<file path="config.mk">
export PLATFORM = asap7
export DESIGN_NAME = double_mult_feeder_flat
export DESIGN_NICKNAME = d
export VERILOG_FILES = /design/src/rtl/double_mult_feeder_if.sv /design/src/rtl/double_mult_feeder.sv /design/src/flat_wrapper.sv
export SDC_FILE = /design/constraint.sdc
export NUM_CORES = 1
export LEC_CHECK = 0
export BUFFER_PORTS_ARGS = -buffer_cell BUFx2_ASAP7_75t_R
export CAP_MARGIN = 20
export CORE_MARGIN = 2
export CORE_UTILIZATION = 40
export CORNER = BC
export DETAILED_ROUTE_END_ITERATION = 16
export PLACE_DENSITY_LB_ADDON = 0.15
export SYNTH_ARGS = -nofsm -noshare
export SYNTH_HDL_FRONTEND = slang
export SYNTH_SLANG_ARGS = --single-unit
</file>
<file path="constraint.sdc">
# times in ps, capacitances in fF
create_clock -name clk -period 650 [get_ports clk]
set_input_delay 97.5 -clock clk [delete_from_list [all_inputs] [get_ports clk]]
set_output_delay 97.5 -clock clk [all_outputs]
set_load 0.5 [all_outputs]
</file>
<file path="src/rtl/double_mult_feeder_if.sv">
// rtl/double_mult_feeder_if.sv - operand stream, multiplier bus and result stream of the double multiplier feeder
interface double_mult_feeder_if #(
    parameter int DEPTH = 4
);
    logic                     in_valid;
    logic                     in_ready;
    logic [63:0]              in_a;
    logic [63:0]              in_b;
    logic [63:0]              mult_dataa;
    logic [63:0]              mult_datab;
    logic                     mult_start;
    logic                     mult_reset;
    logic                     mult_data_ready;
    logic [63:0]              mult_result;
    logic [3:0]               mult_flags;
    logic                     out_valid;
    logic                     out_ready;
    logic [63:0]              out_result;
    logic [3:0]               out_flags;
    logic                     busy;
    logic                     timeout_err;
    logic [$clog2(DEPTH):0]   fifo_count;

    modport slave (
        input  in_valid, in_a, in_b, mult_data_ready, mult_result, mult_flags, out_ready,
        output in_ready, mult_dataa, mult_datab, mult_start, mult_reset,
               out_valid, out_result, out_flags, busy, timeout_err, fifo_count
    );

    modport master (
        output in_valid, in_a, in_b, mult_data_ready, mult_result, mult_flags, out_ready,
        input  in_ready, mult_dataa, mult_datab, mult_start, mult_reset,
               out_valid, out_result, out_flags, busy, timeout_err, fifo_count
    );
endinterface

</file>
<file path="src/rtl/double_mult_feeder.sv">
// rtl/double_mult_feeder.sv - operand FIFO, issue FSM, watchdog and result register for the double multiplier
module double_mult_feeder #(
    parameter int DEPTH   = 4,
    parameter int TIMEOUT = 32
) (
    input  logic                 clk,
    input  logic                 reset,
    double_mult_feeder_if.slave  bus
);
    localparam int AW = $clog2(DEPTH);
    localparam int CW = AW + 1;
    localparam int TW = $clog2(TIMEOUT);

    typedef enum logic [1:0] {S_IDLE, S_ISSUE, S_WAIT, S_CLEAR} state_t;

    state_t          state, state_next;
    logic [63:0]     mem_a [DEPTH];
    logic [63:0]     mem_b [DEPTH];
    logic [AW-1:0]   wr_ptr, rd_ptr;
    logic [CW-1:0]   count, count_next;
    logic [TW-1:0]   wd_cnt;
    logic            push, pop, capture, abort, wd_clr, wd_inc;

    assign push = bus.in_valid & bus.in_ready;
    assign bus.fifo_count = count;
    // The only combinational output: the multiplier must re-arm during reset itself.
    assign bus.mult_reset = (state == S_CLEAR) | reset;

    always_comb begin
        state_next = state;
        pop        = 1'b0;
        capture    = 1'b0;
        abort      = 1'b0;
        wd_clr     = 1'b0;
        wd_inc     = 1'b0;
        case (state)
            S_IDLE: begin
                if (count != '0) begin
                    pop        = 1'b1;
                    wd_clr     = 1'b1;
                    state_next = S_ISSUE;
                end
            end
            S_ISSUE: state_next = S_WAIT;
            S_WAIT: begin
                // A ready product with a blocked slot freezes the watchdog.
                if (bus.mult_data_ready) begin
                    if (!bus.out_valid || bus.out_ready) begin
                        capture    = 1'b1;
                        state_next = S_CLEAR;
                    end
                end else if (wd_cnt == TW'(TIMEOUT - 1)) begin
                    abort      = 1'b1;
                    state_next = S_CLEAR;
                end else begin
                    wd_inc = 1'b1;
                end
            end
            S_CLEAR: state_next = S_IDLE;
            default: state_next = S_IDLE;
        endcase
    end

    always_comb begin
        case ({push, pop})
            2'b10:   count_next = count + 1'b1;
            2'b01:   count_next = count - 1'b1;
            default: count_next = count;
        endcase
    end

    always_ff @(posedge clk) begin
        if (push) begin
            mem_a[wr_ptr] <= bus.in_a;
            mem_b[wr_ptr] <= bus.in_b;
        end
    end

    always_ff @(posedge clk or posedge reset) begin
        if (reset) begin
            state           <= S_IDLE;
            wr_ptr          <= '0;
            rd_ptr          <= '0;
            count           <= '0;
            wd_cnt          <= '0;
            bus.in_ready    <= 1'b1;
            bus.busy        <= 1'b0;
            bus.mult_start  <= 1'b0;
            bus.mult_dataa  <= '0;
            bus.mult_datab  <= '0;
            bus.timeout_err <= 1'b0;
            bus.out_valid   <= 1'b0;
            bus.out_result  <= '0;
            bus.out_flags   <= '0;
        end else begin
            state           <= state_next;
            count           <= count_next;
            bus.in_ready    <= (count_next != CW'(DEPTH));
            bus.busy        <= (state_next != S_IDLE) || (count_next != '0);
            bus.mult_start  <= (state_next == S_ISSUE);
            bus.timeout_err <= abort;
            if (push) wr_ptr <= wr_ptr + 1'b1;
            if (pop) begin
                bus.mult_dataa <= mem_a[rd_ptr];
                bus.mult_datab <= mem_b[rd_ptr];
                rd_ptr         <= rd_ptr + 1'b1;
            end
            if (wd_clr)      wd_cnt <= '0;
            else if (wd_inc) wd_cnt <= wd_cnt + 1'b1;
            if (capture) begin
                bus.out_valid  <= 1'b1;
                bus.out_result <= bus.mult_result;
                bus.out_flags  <= bus.mult_flags;
            end else if (bus.out_valid && bus.out_ready) begin
                bus.out_valid <= 1'b0;
            end
        end
    end
endmodule

</file>
<file path="src/flat_wrapper.sv">
// flat-port wrapper written by rule: the top's interface ports become plain ports
module double_mult_feeder_flat 
#(
    parameter int DEPTH   = 4,
    parameter int TIMEOUT = 32
)
  (clk, reset, bus_in_valid, bus_in_a, bus_in_b, bus_mult_data_ready, bus_mult_result, bus_mult_flags, bus_out_ready, bus_in_ready, bus_mult_dataa, bus_mult_datab, bus_mult_start, bus_mult_reset, bus_out_valid, bus_out_result, bus_out_flags, bus_busy, bus_timeout_err, bus_fifo_count);
  double_mult_feeder_if #(.DEPTH(DEPTH)) bus_i ();
  input  logic clk;
  input  logic reset;
  input wire logic [$bits(bus_i.in_valid)-1:0] bus_in_valid;
  input wire logic [$bits(bus_i.in_a)-1:0] bus_in_a;
  input wire logic [$bits(bus_i.in_b)-1:0] bus_in_b;
  input wire logic [$bits(bus_i.mult_data_ready)-1:0] bus_mult_data_ready;
  input wire logic [$bits(bus_i.mult_result)-1:0] bus_mult_result;
  input wire logic [$bits(bus_i.mult_flags)-1:0] bus_mult_flags;
  input wire logic [$bits(bus_i.out_ready)-1:0] bus_out_ready;
  output wire logic [$bits(bus_i.in_ready)-1:0] bus_in_ready;
  output wire logic [$bits(bus_i.mult_dataa)-1:0] bus_mult_dataa;
  output wire logic [$bits(bus_i.mult_datab)-1:0] bus_mult_datab;
  output wire logic [$bits(bus_i.mult_start)-1:0] bus_mult_start;
  output wire logic [$bits(bus_i.mult_reset)-1:0] bus_mult_reset;
  output wire logic [$bits(bus_i.out_valid)-1:0] bus_out_valid;
  output wire logic [$bits(bus_i.out_result)-1:0] bus_out_result;
  output wire logic [$bits(bus_i.out_flags)-1:0] bus_out_flags;
  output wire logic [$bits(bus_i.busy)-1:0] bus_busy;
  output wire logic [$bits(bus_i.timeout_err)-1:0] bus_timeout_err;
  output wire logic [$bits(bus_i.fifo_count)-1:0] bus_fifo_count;
  assign bus_i.in_valid = bus_in_valid;
  assign bus_i.in_a = bus_in_a;
  assign bus_i.in_b = bus_in_b;
  assign bus_i.mult_data_ready = bus_mult_data_ready;
  assign bus_i.mult_result = bus_mult_result;
  assign bus_i.mult_flags = bus_mult_flags;
  assign bus_i.out_ready = bus_out_ready;
  assign bus_in_ready = bus_i.in_ready;
  assign bus_mult_dataa = bus_i.mult_dataa;
  assign bus_mult_datab = bus_i.mult_datab;
  assign bus_mult_start = bus_i.mult_start;
  assign bus_mult_reset = bus_i.mult_reset;
  assign bus_out_valid = bus_i.out_valid;
  assign bus_out_result = bus_i.out_result;
  assign bus_out_flags = bus_i.out_flags;
  assign bus_busy = bus_i.busy;
  assign bus_timeout_err = bus_i.timeout_err;
  assign bus_fifo_count = bus_i.fifo_count;
  double_mult_feeder #(.DEPTH(DEPTH), .TIMEOUT(TIMEOUT)) u_core (.clk(clk), .reset(reset), .bus(bus_i));
endmodule
</file>
==> results of run 1 <==
[cells in the final DEF, fill, tap and decap left out, types with 2 or more instances in the layout]
cell,Yosys,routed
OA211x2,41,41
AND2x2,112,112
BUFx2,166,407
INVx2,2,3
TIEHIx1,1,215
AO32x1,2,2
INVx1,253,252
AND4x2,0,4
XNOR2x2,5,5
BUFx4f,1,5
OR3x1,26,26
AND3x1,5,5
BUFx3,68,34
DFFHQNx1,512,512
OAI21x1,3,3
AO221x1,58,58
OR4x1,5,5
OA21x2,93,93
AND4x1,113,109
OR2x2,68,68
AO21x1,515,514
INVx3,1,4
BUFx6f,3,14
BUFx12,0,7
NAND2x1,261,261
DFFASRHQNx1,215,215
BUFx8,0,7
NOR2x1,518,518
AOI21x1,110,110
INVx6,1,4
AND2x4,2,2
INVx5,0,4
BUFx16f,0,38
AO221x2,50,50
[logic make-up (layout without fill, tap and decap cells)]
kind of cell / after synthesis / in the layout
xor+xnor: 6 / 6
other cells: 1 / 215
simple gates: 1111 / 1111
flops: 727 / 727
compound gates: 875 / 875
buf+inv: 503 / 784
[metal layers]
layer	vias to the layer above	track usage (%)
M1	11300	-
M2	16400	21.5
M3	1373	15.3
M4	260	3.66
M5	10	2.25
M6	0	0
M7	-	0
[state kept, by name, indices dropped and copies added (netlist names), 3 cells and up]
signal / flops
u_core.mem_b: 256
u_core.bus.out_flags: 4
u_core.bus.mult_datab: 64
u_core.bus.mult_dataa: 64
u_core.mem_a: 256
u_core.bus.out_result: 64
u_core.wd_cnt: 5
u_core.bus.fifo_count: 3
[report_power, final]
part	total [uW]	internal, uW	switching (uW)	leakage [uW]
registers	3800	3220	583	0.105
logic	4000	2070	1920	0.152
clock network	1290	672	617	0.0160
[stage by stage]
step	area, sq um	cells
after floorplan	462	3437
after global placement	485	3955
after CTS	503	4029
after global routing	503	4029
after detailed placement	486	3957
final	503	4029
[final cells by class]
type	count	area, sq um
Clock inverter	13	1.44
Timing Repair Buffer	455	35.2
Inverter	257	11.5
Multi-Input combinational cell	1992	190
Clock buffer	59	15.4
Fill cell	5723	622
Sequential cell	727	231
Tap cell	311	9.07
Tie cell	215	9.40
[final timing paths]
| path | startpoint | end | slack (ps) |
|---|---|---|---|
| worst min register to register | u_core.mem_b[3][39] | u_core.bus.mult_datab[39] | 46 |
| worst max-delay path | u_core.rd_ptr[1] | u_core.bus.mult_dataa[32] | 265 |
| max in group asynchronous | reset | u_core.bus.mult_dataa[5] | 483 |
| min in group asynchronous | reset | u_core.bus.out_result[26] | 35 |
| worst min-delay path | bus_in_a[8] | u_core.mem_a[0][8] | 33 |
| worst max register to register | u_core.rd_ptr[1] | u_core.bus.mult_dataa[32] | 265 |
[worst reg2reg max path: cells and delay by family (launching register included)]
| kind | cells | stage delay (ps) |
|---|---|---|
| AND/OR/NAND/NOR | 1 | 181 |
| flip-flops | 1 | 109 |
| buffers and inverters | 1 | 46 |
| AO/OA/AOI/OAI | 2 | 31 |
==> summary.md, run 1 <==
| Metric | Value |
|---|---|
| Outcome | complete, but fails checks |
| Failing checks | max-slew violations |
| Port-buffer cells | about 400 |
| # DRC | 0 |
| Vias in the first global route | about 26,000 |
| Cells after Synth | 3,223 |
| Count of cell types in the netlist | 35 |
| Top-count cell post-synth | NOR2x1 |
| PD cells | between 15,000 and 20,000 nW/um^2 |
| Total track usage | 8.65% |
| Pleak | about 0.27 uW |
| Main synth FF type | DFFHQNx1 |
| Worst EP arrival | between 400 and 500 ps |
| Post-Syn Area | 453 sq um |
| Worst-path clk slew | 22 ps |
| Congestion Overflow GR | 0 |
| Die width | 37.6 um |
| Count of final setup violators | 0 |
| Cell Rows | 124 |
| Layout cell share with drive strength beyond 1 | between 20% and 30% |
| Max_slew headroom | -20.2% |
| Seq/Total Area, Yosys | 51.0% |
| Wl on M2 | 4.60 mm |
| Yosys top cell by area | DFFHQNx1 |
| Final Hold Vio Count | 0 |
| Overall routed net length | 10.6 mm |
| Type of origin of the critical path | flop |
| Top-area cell type share of the netlist area | ~33% |
| XOR/XNOR Fraction of Synth Area | 0.213% |
| Clock Latency Late Sink | 76 ps |
| Maximum VDD drop | 6120 uV |
| HP Class | input pin to flop |
| Worst Path Required | 706 ps |
| Crit path buf inv count | 1 |
| Crit path depth | 4 |
| Post-layout util | 44.7% |
| Post-route worst setup slack | 265 ps |
| Top Layer Used | M6 |
| Initial drt markers | about 800 |
| CTS tree | built |
| Pwr Total | just over 9000 uW |
| CP max stage cell | DFFASRHQNx1 |
| Number of max-cap violations | 0 |
| Initial Util | 40.3% |
| IO Count | 406 |
| M4 routed WL | about 1.1 mm |
| Die H | 37.6 um |
| Post-CTS setup buffers | 0 |
| Vias per inst | between 7 and 8 |
| FFs w/ async S/R, synth | between 20% and 30% |
| Setup WS pre-CTS | 269 ps |
| Root buffer cell | BUFx8 |
| First-pass GRT wire length | ~16 mm |
| Synthesized flop and latch total | 727 |
| Number of CTS-inserted buffers | 40 |
| Crit path max-delay family | flip-flops |
| CP Cell Sequence | BUFx6f -> AND2x2 -> AOI21x1 -> AO221x2 |
| WL/cell | 2.63 um |
| Hold-critical path depth | 2 |
| Worst-Margin Slew | 384 ps |
| TNS Setup | 0 ps |
| Worst r2r path cells | 4 |
| Final Cycle Share | 59.3% |
| Die area | 1420 sq um |
| Layout area overhead | 11.0% |
| Nature of the critical path endpoint | flop |
| Worst Hold Slack | 33.3 ps |
| # clock sinks | 727 |
| # diodes | 0 |
| CTS max path bufs | 3 |
| Final ANT Viol Nets | 0 |
| Compound-Gate Fraction of Synth Area | around a fifth |
| DR pass1 iterations | 4 |
| Worst setup path class | flop to flop |
| Final nets | 3,889 |
| Post-CTS Hold Buffers | 0 |
| Simple-gate share of the synthesized area | 21.9% |
| Post-synth top cells | 518 x NOR2x1, 515 x AO21x1, 512 x DFFHQNx1 |
| Largest net degree at the start of global routing | around 120 |
| Main area contributors after synthesis | DFFHQNx1 33%, DFFASRHQNx1 18%, NOR2x1 10% |
| Main combinational cell family by area after synthesis | simple AND/OR/NAND/NOR gates |
| Post-DP HPWL | between 6 and 7 mm |
| M3 wire length | 4.48 mm |
| Core Region | 1120 sq um |
| Worst-case clock skew | 8.26 ps |
| Worst stage delay on the critical path | between 100 and 150 ps |
| CP Max Fanout | 94 |
| Syn Area/Cell | 0.140 sq um |
| Synthesized-area fraction occupied by adder cells | 0% |
| H-tree depth | 2 |
| Min Tclk post-route | between 300 and 400 ps |
| Yosys warnings | 1 |
| GP Congestion | about 0.55 |
| RSZ-0062 raised after global routing | false |
| Post-CTS sizing | 0 |
| F_max | between 2 and 3 GHz |
| Pins over their slew limit | 48 |
| Via count of the routed design | between 20,000 and 30,000 |
(Power assumes the default switching activity.)
==> run 2, diff against run 1 <==
==> constraint.sdc (replaced) <==
# times in ps, capacitances in fF
create_clock -name clk -period 403 [get_ports clk]
set_input_delay 60.45 -clock clk [delete_from_list [all_inputs] [get_ports clk]]
set_output_delay 60.45 -clock clk [all_outputs]
set_load 0.5 [all_outputs]
==> summary.md, run 2 (same netlist as run 1, synthesis figures left out) <==
| Metric | Value |
|---|---|
| Nature of the critical path endpoint | flop (unchanged) |
| CTS max path bufs | 3 (unchanged) |
| Worst-path clk slew | 16 ps (was 22 ps) |
| Vias in the first global route | 26,300 (was 25,600) |
| Type of origin of the critical path | flop (unchanged) |
| Post-CTS sizing | 0 (unchanged) |
| Worst Path Required | 460 ps (was 706 ps) |
| Worst EP arrival | 366 ps (was 442 ps) |
| Root buffer cell | BUFx8 (unchanged) |
| Number of max-cap violations | 0 (unchanged) |
| RSZ-0062 raised after global routing | false (unchanged) |
| # DRC | 0 (unchanged) |
| WL/cell | 2.54 um (was 2.63 um) |
| PD cells | 28,400 nW/um^2 (was 18,100 nW/um^2) |
| Post-route worst setup slack | 94.5 ps (was 265 ps) |
| Min Tclk post-route | 308 ps (was 385 ps) |
| Layout cell share with drive strength beyond 1 | 27.6% (was 24.5%) |
| Setup WS pre-CTS | 114 ps (was 269 ps) |
| Post-DP Area | 488 sq um (was 486 sq um) |
| Die width | 37.6 um (unchanged) |
| Worst-Margin Slew | 252 ps (was 384 ps) |
| Commonest non-fill, non-tap cell in the layout | BUFx2 (was NOR2x1) |
| H-tree depth | 2 (unchanged) |
| Initial Util | 40.3% (unchanged) |
| Cell Rows | 124 (unchanged) |
| Max_slew headroom | 21.4% (was -20.2%) |
| CP max stage cell | DFFASRHQNx1 (unchanged) |
| GP Congestion | 0.546 (was 0.550) |
| Port-buffer cells | 405 (unchanged) |
| # clock sinks | 727 (unchanged) |
| Post-DP HPWL | 6.76 mm (was 6.60 mm) |
| Worst-case clock skew | 7.88 ps (was 8.26 ps) |
| Die H | 37.6 um (unchanged) |
| TNS Setup | 0 ps (unchanged) |
| Layout area overhead | 13.8% (was 11.0%) |
| Final ANT Viol Nets | 0 (unchanged) |
| Core Region | 1120 sq um (unchanged) |
| Placed Instances | 3,976 (was 3,957) |
| HP Class | input pin to asynchronous set/reset pin (was input pin to flop) |
| Overall routed net length | 10.7 mm (was 10.6 mm) |
| Most frequent cells in the layout | 554 x BUFx2, 518 x NOR2x1, 514 x AO21x1 (was 518 x NOR2x1, 514 x AO21x1, 512 x DFFHQNx1) |
| Pins over their slew limit | 0 (was 48) |
| Initial drt markers | 794 (was 777) |
| Count of final setup violators | 0 (unchanged) |
| Number of CTS-inserted buffers | 40 (unchanged) |
| Total track usage | 8.75% (was 8.65%) |
| Final Cell Area | 515 sq um (was 503 sq um) |
| Largest net degree at the start of global routing | 99 (was 119) |
| Outcome | completed (was complete, but fails checks) |
| Via count of the routed design | 29,900 (was 29,300) |
| Die area | 1420 sq um (unchanged) |
| CP Max Fanout | 74 (was 94) |
| CP Cell Sequence | BUFx6f -> BUFx16f -> AND2x2 -> AOI21x1 -> AO221x2 (was BUFx6f -> AND2x2 -> AOI21x1 -> AO221x2) |
| Worst stage delay on the critical path | 80 ps (was 109 ps) |
| Worst setup path class | flop to flop (unchanged) |
| Top Registers | u_core.mem_a x256, u_core.mem_b x256 (unchanged) |
| CTS tree | built (unchanged) |
| Worst Hold Slack | 7.29 ps (was 33.3 ps) |
| Maximum VDD drop | 7700 uV (was 6120 uV) |
| # diodes | 0 (unchanged) |
| Vias per inst | 7.12 (was 7.28) |
| IO Count | 406 (unchanged) |
| Pleak | 0.281 uW (was 0.273 uW) |
| Clock Latency Late Sink | 76 ps (about the same) |
| F_max | 3.24 GHz (was 2.60 GHz) |
| DR pass1 iterations | 4 (unchanged) |
| Worst Setup SP | u_core.rd_ptr[1] (unchanged) |
| Fill count | 5,723 (unchanged) |
| Congestion Overflow GR | 0 (unchanged) |
| Final Hold Vio Count | 0 (unchanged) |
| Final Cycle Share | 76.5% (was 59.3%) |
| First-pass GRT wire length | 15.9 mm (was 15.7 mm) |
| Final non-filler cell total | 4,191 (was 4,029) |
| FF-to-FF Start | u_core.rd_ptr[1] (unchanged) |
| Final nets | 4,051 (was 3,889) |
run 2: cell types whose count changed in the layout (fill, tap and decap cells not counted), moves of 2 or more:
cell          change
BUFx2           +147
BUFx6f           +11
BUFx3            +10
INVx3             +3
BUFx12            -2
CKINVDCx5p33      +2
INVx5             -2
INVx6             -2
run 2: through the flow:
step           power, uW  utilization [%]
2_1_floorplan      11600                -
3_3_place_gp       12600             43.4
3_5_place_dp       12600             43.4
4_1_cts            14700             45.7
5_1_grt            15200             45.8
6_report           14600             45.8
run 2: critical path, delay by kind of cell (launching register included):
family	cells	cell delay, ps
flops	1	80
buf+inv	2	57
simple gates	1	48
compound gates	2	30
run 2: cell type report:
| cell class | count | area [sq um] | share of cell area, % |
|---|---|---|---|
| tie cells | 215 | 9.40 | 1.83 |
| repair buffers | 617 | 47.7 | 9.26 |
| clock inverters | 13 | 1.60 | 0.311 |
| flip-flops and latches | 727 | 231 | 44.8 |
| inverters | 257 | 11.5 | 2.23 |
| multi-input cells | 1992 | 190 | 36.9 |
| well taps | 311 | 9.07 | 1.76 |
| clock buffers | 59 | 15.2 | 2.95 |
run 2: final timing paths:
check	slack [ps]	cells after the start	to
setup reg to reg	95	5	u_core.bus.mult_dataa[30]
hold reg to reg	45	2	u_core.bus.mult_datab[39]
min in group clk	7	3	u_core.bus.out_result[6]
max in group asynchronous	290	3	u_core.bus.mult_dataa[4]
setup / recovery	95	5	u_core.bus.mult_dataa[30]
hold / removal	7	2	u_core.bus.timeout_err
run 2: timing repair:
item / 4_1_cts / 5_1_grt
hold buffers: 133 / 9
endpoints found under the hold margin: 516 / 9
endpoints found under the setup margin: 0 / 0
setup buffers: 0 / 0
run 2: report_power, final:
part           total (uW)  switching, uW  internal (uW)  leakage [uW]
registers            6130            937           5200         0.105
logic                6430           3130           3300         0.160
clock network        2060            991           1070        0.0158
total               14600           5060           9570         0.281
run 2: routing by layer:
layer	vias to the layer above	track usage, %	wire, um
M2	16600	22.0	4710
M6	0	0	0
M7	-	0	0
M5	6	1.63	281
M3	1342	16.4	4750
M4	243	2.89	911
M1	11600	-	-
==> run 3, diff against run 2 <==
==> constraint.sdc (replaced) <==
# times in ps, capacitances in fF
create_clock -name clk -period 260 [get_ports clk]
set_input_delay 39 -clock clk [delete_from_list [all_inputs] [get_ports clk]]
set_output_delay 39 -clock clk [all_outputs]
set_load 0.5 [all_outputs]
==> summary.md, run 3 (same netlist as run 1, synthesis figures left out) <==
| Metric | Value |
|---|---|
| GP Congestion | 0.542 (was 0.546) |
| Core Region | 1120 sq um (unchanged) |
| Maximum VDD drop | 12,800 uV (was 7700 uV) |
| Count of final setup violators | 0 (unchanged) |
| CTS tree | built (unchanged) |
| CTS max path bufs | 3 (unchanged) |
| Largest net degree at the start of global routing | 73 (was 99) |
| Min Tclk post-route | 248 ps (was 308 ps) |
| Port-buffer cells | 405 (unchanged) |
| Outcome | completed (unchanged) |
| WL/cell | 2.35 um (was 2.54 um) |
| Crit path buf inv count | 3 (was 2) |
| Most frequent cells in the layout | 1,065 x BUFx2, 518 x NOR2x1, 514 x AO21x1 (was 554 x BUFx2, 518 x NOR2x1, 514 x AO21x1) |
| Worst-path clk slew | 15 ps (was 16 ps) |
| Worst-case clock skew | 9.23 ps (was 7.88 ps) |
| Switching pwr | 8080 uW (was 5060 uW) |
| F_max | 4.03 GHz (was 3.24 GHz) |
| Worst stage delay on the critical path | 51 ps (was 80 ps) |
| TNS Setup | 0 ps (unchanged) |
| Int Pwr | 15,400 uW (was 9570 uW) |
| Final ANT Viol Nets | 0 (unchanged) |
| Pins over their slew limit | 0 (unchanged) |
| Die area | 1420 sq um (unchanged) |
| DR pass1 iterations | 4 (unchanged) |
| Via count of the routed design | 32,600 (was 29,900) |
| Vias in the first global route | 29,700 (was 26,300) |
| Pleak | 0.310 uW (was 0.281 uW) |
| Clk pwr share | 13.5% (was 14.1%) |
| Final nets | 4,618 (was 4,051) |
| Overall routed net length | 11.2 mm (was 10.7 mm) |
| Multi-input logic area | 190 sq um (unchanged) |
| Final Cycle Share | 95.4% (was 76.5%) |
| Number of max-cap violations | 0 (unchanged) |
| Fill count | 5,891 (was 5,723) |
| Post-CTS sizing | 0 (unchanged) |
| Post-DP HPWL | 7.23 mm (was 6.76 mm) |
| Total track usage | 9.22% (was 8.75%) |
| Worst EP arrival | 318 ps (was 366 ps) |
| Worst setup path class | flop to flop (unchanged) |
| Initial drt markers | 734 (was 794) |
| Cell Rows | 124 (unchanged) |
| Top Registers | u_core.mem_a x256, u_core.mem_b x256 (unchanged) |
| Layout cell share with drive strength beyond 1 | 36.9% (was 27.6%) |
| Die width | 37.6 um (unchanged) |
| Layout area overhead | 23.4% (was 13.8%) |
| Worst-Margin Slew | 185 ps (was 252 ps) |
| Initial Util | 40.3% (unchanged) |
| IO Count | 406 (unchanged) |
| Logic pwr share | 46.2% (was 44.0%) |
| Setup WS pre-CTS | 29.6 ps (was 114 ps) |
| Vias per inst | 6.85 (was 7.12) |
| CP max stage cell | DFFASRHQNx1 (unchanged) |
| Max_slew headroom | 42.3% (was 21.4%) |
| Nature of the critical path endpoint | flop (unchanged) |
| First-pass GRT wire length | 17.0 mm (was 15.9 mm) |
| RSZ-0062 raised after global routing | false (unchanged) |
| Number of CTS-inserted buffers | 40 (unchanged) |
| Worst Path Required | 330 ps (was 460 ps) |
| Final Hold Vio Count | 0 (unchanged) |
| Sequential cell area | 231 sq um (unchanged) |
| HP Class | input pin to flop (was input pin to asynchronous set/reset pin) |
| # DRC | 0 (unchanged) |
| CP Max Fanout | 58 (was 74) |
| Commonest non-fill, non-tap cell in the layout | BUFx2 (unchanged) |
| Flop pwr share | 40.4% (was 41.9%) |
| Congestion Overflow GR | 0 (unchanged) |
| M4 routed WL | 970 um (was 911 um) |
| Type of origin of the critical path | flop (unchanged) |
| Post-route worst setup slack | 11.9 ps (was 94.5 ps) |
| Wl on M2 | 4.85 mm (was 4.71 mm) |
| # diodes | 0 (unchanged) |
| Clock Latency Late Sink | 77 ps (was 76 ps) |
| Die H | 37.6 um (unchanged) |
| Root buffer cell | BUFx8 (unchanged) |
| Sw frac | 34.4% (was 34.6%) |
| CP Cell Sequence | INVx2 -> AND4x2 -> BUFx24 -> NOR2x1 -> AO21x1 -> BUFx2 (was BUFx6f -> BUFx16f -> AND2x2 -> AOI21x1 -> AO221x2) |
| # clock sinks | 727 (unchanged) |
| M3 wire length | 5.09 mm (was 4.75 mm) |
| PD cells | 42,100 nW/um^2 (was 28,400 nW/um^2) |
| Crit path max-delay family | simple AND/OR/NAND/NOR gates (was flip-flops) |
| H-tree depth | 2 (unchanged) |
==> run 3: worst reg2reg max path: cells and delay by family, from the launching register on <==
family                 cells  stage delay (ps)
AO/OA/AOI/OAI              1               20
buffers and inverters      3               61
flip-flops                 1               51
AND/OR/NAND/NOR            2              109
==> run 3: routing by layer <==
layer  share of wire (%)  GRT usage, %
M2                    43          23.3
M3                    45          17.6
M4                   8.7          2.43
M5                   2.7          1.72
M6                     0             0
M7                     0             0
==> run 3: area by class of cell <==
type                       instances  share of cell area, %
sequential                       727                   41.3
multi-input combinational       1992                   34.0
timing repair buffer            1184                   16.5
clock buffer                      65                   2.73
inverter                         257                   2.06
tie                              215                   1.68
tap                              311                   1.62
clock inverter                     9                  0.167
==> run 3: power groups by stage <==
stage	combinational (uW)	clock [uW]	sequential, uW
floorplan	8490	0	9510
global placement	10100	0	9620
detailed placement	10200	0	9620
CTS	10900	3200	9500
global route	11400	3330	9600
finish	10900	3160	9480
==> run 3: timing repair <==
item	in CTS	in global routing
endpoints found under the hold margin	624	0
setup buffers	0	7
hold buffers	650	0
endpoints found under the setup margin	0	21
==> run 3: path summary, 6_finish.rpt <==
kind                                      from                   endpoint  slack, ps  depth (start not counted)
max                        u_core.bus.in_ready        u_core.mem_b[3][35]         12                          6
min                               bus_in_b[41]        u_core.mem_b[2][41]          7                          4
max reg2reg                u_core.bus.in_ready        u_core.mem_b[3][35]         12                          6
min reg2reg                u_core.mem_b[3][39]  u_core.bus.mult_datab[39]         44                          2
max in group asynchronous                reset  u_core.bus.mult_datab[61]        164                          6
min in group asynchronous                reset  u_core.bus.mult_datab[32]         19                          5
==> run 3: metrics by stage <==
stage | area [sq um] | utilization, % | power, uW | hold slack (ps) | std cells
3_5_place_dp | 494 | 44.0 | 19800 | 47.9 | 4028
3_3_place_gp | 494 | 44.0 | 19800 | 48.0 | 4028
6_report | 559 | 49.7 | 23500 | 6.81 | 4760
5_1_grt | 559 | 49.7 | 24400 | 0.671 | 4760
2_1_floorplan | 462 | - | 18000 | 42.6 | 3437
4_1_cts | 558 | 49.6 | 23600 | 0.0352 | 4752
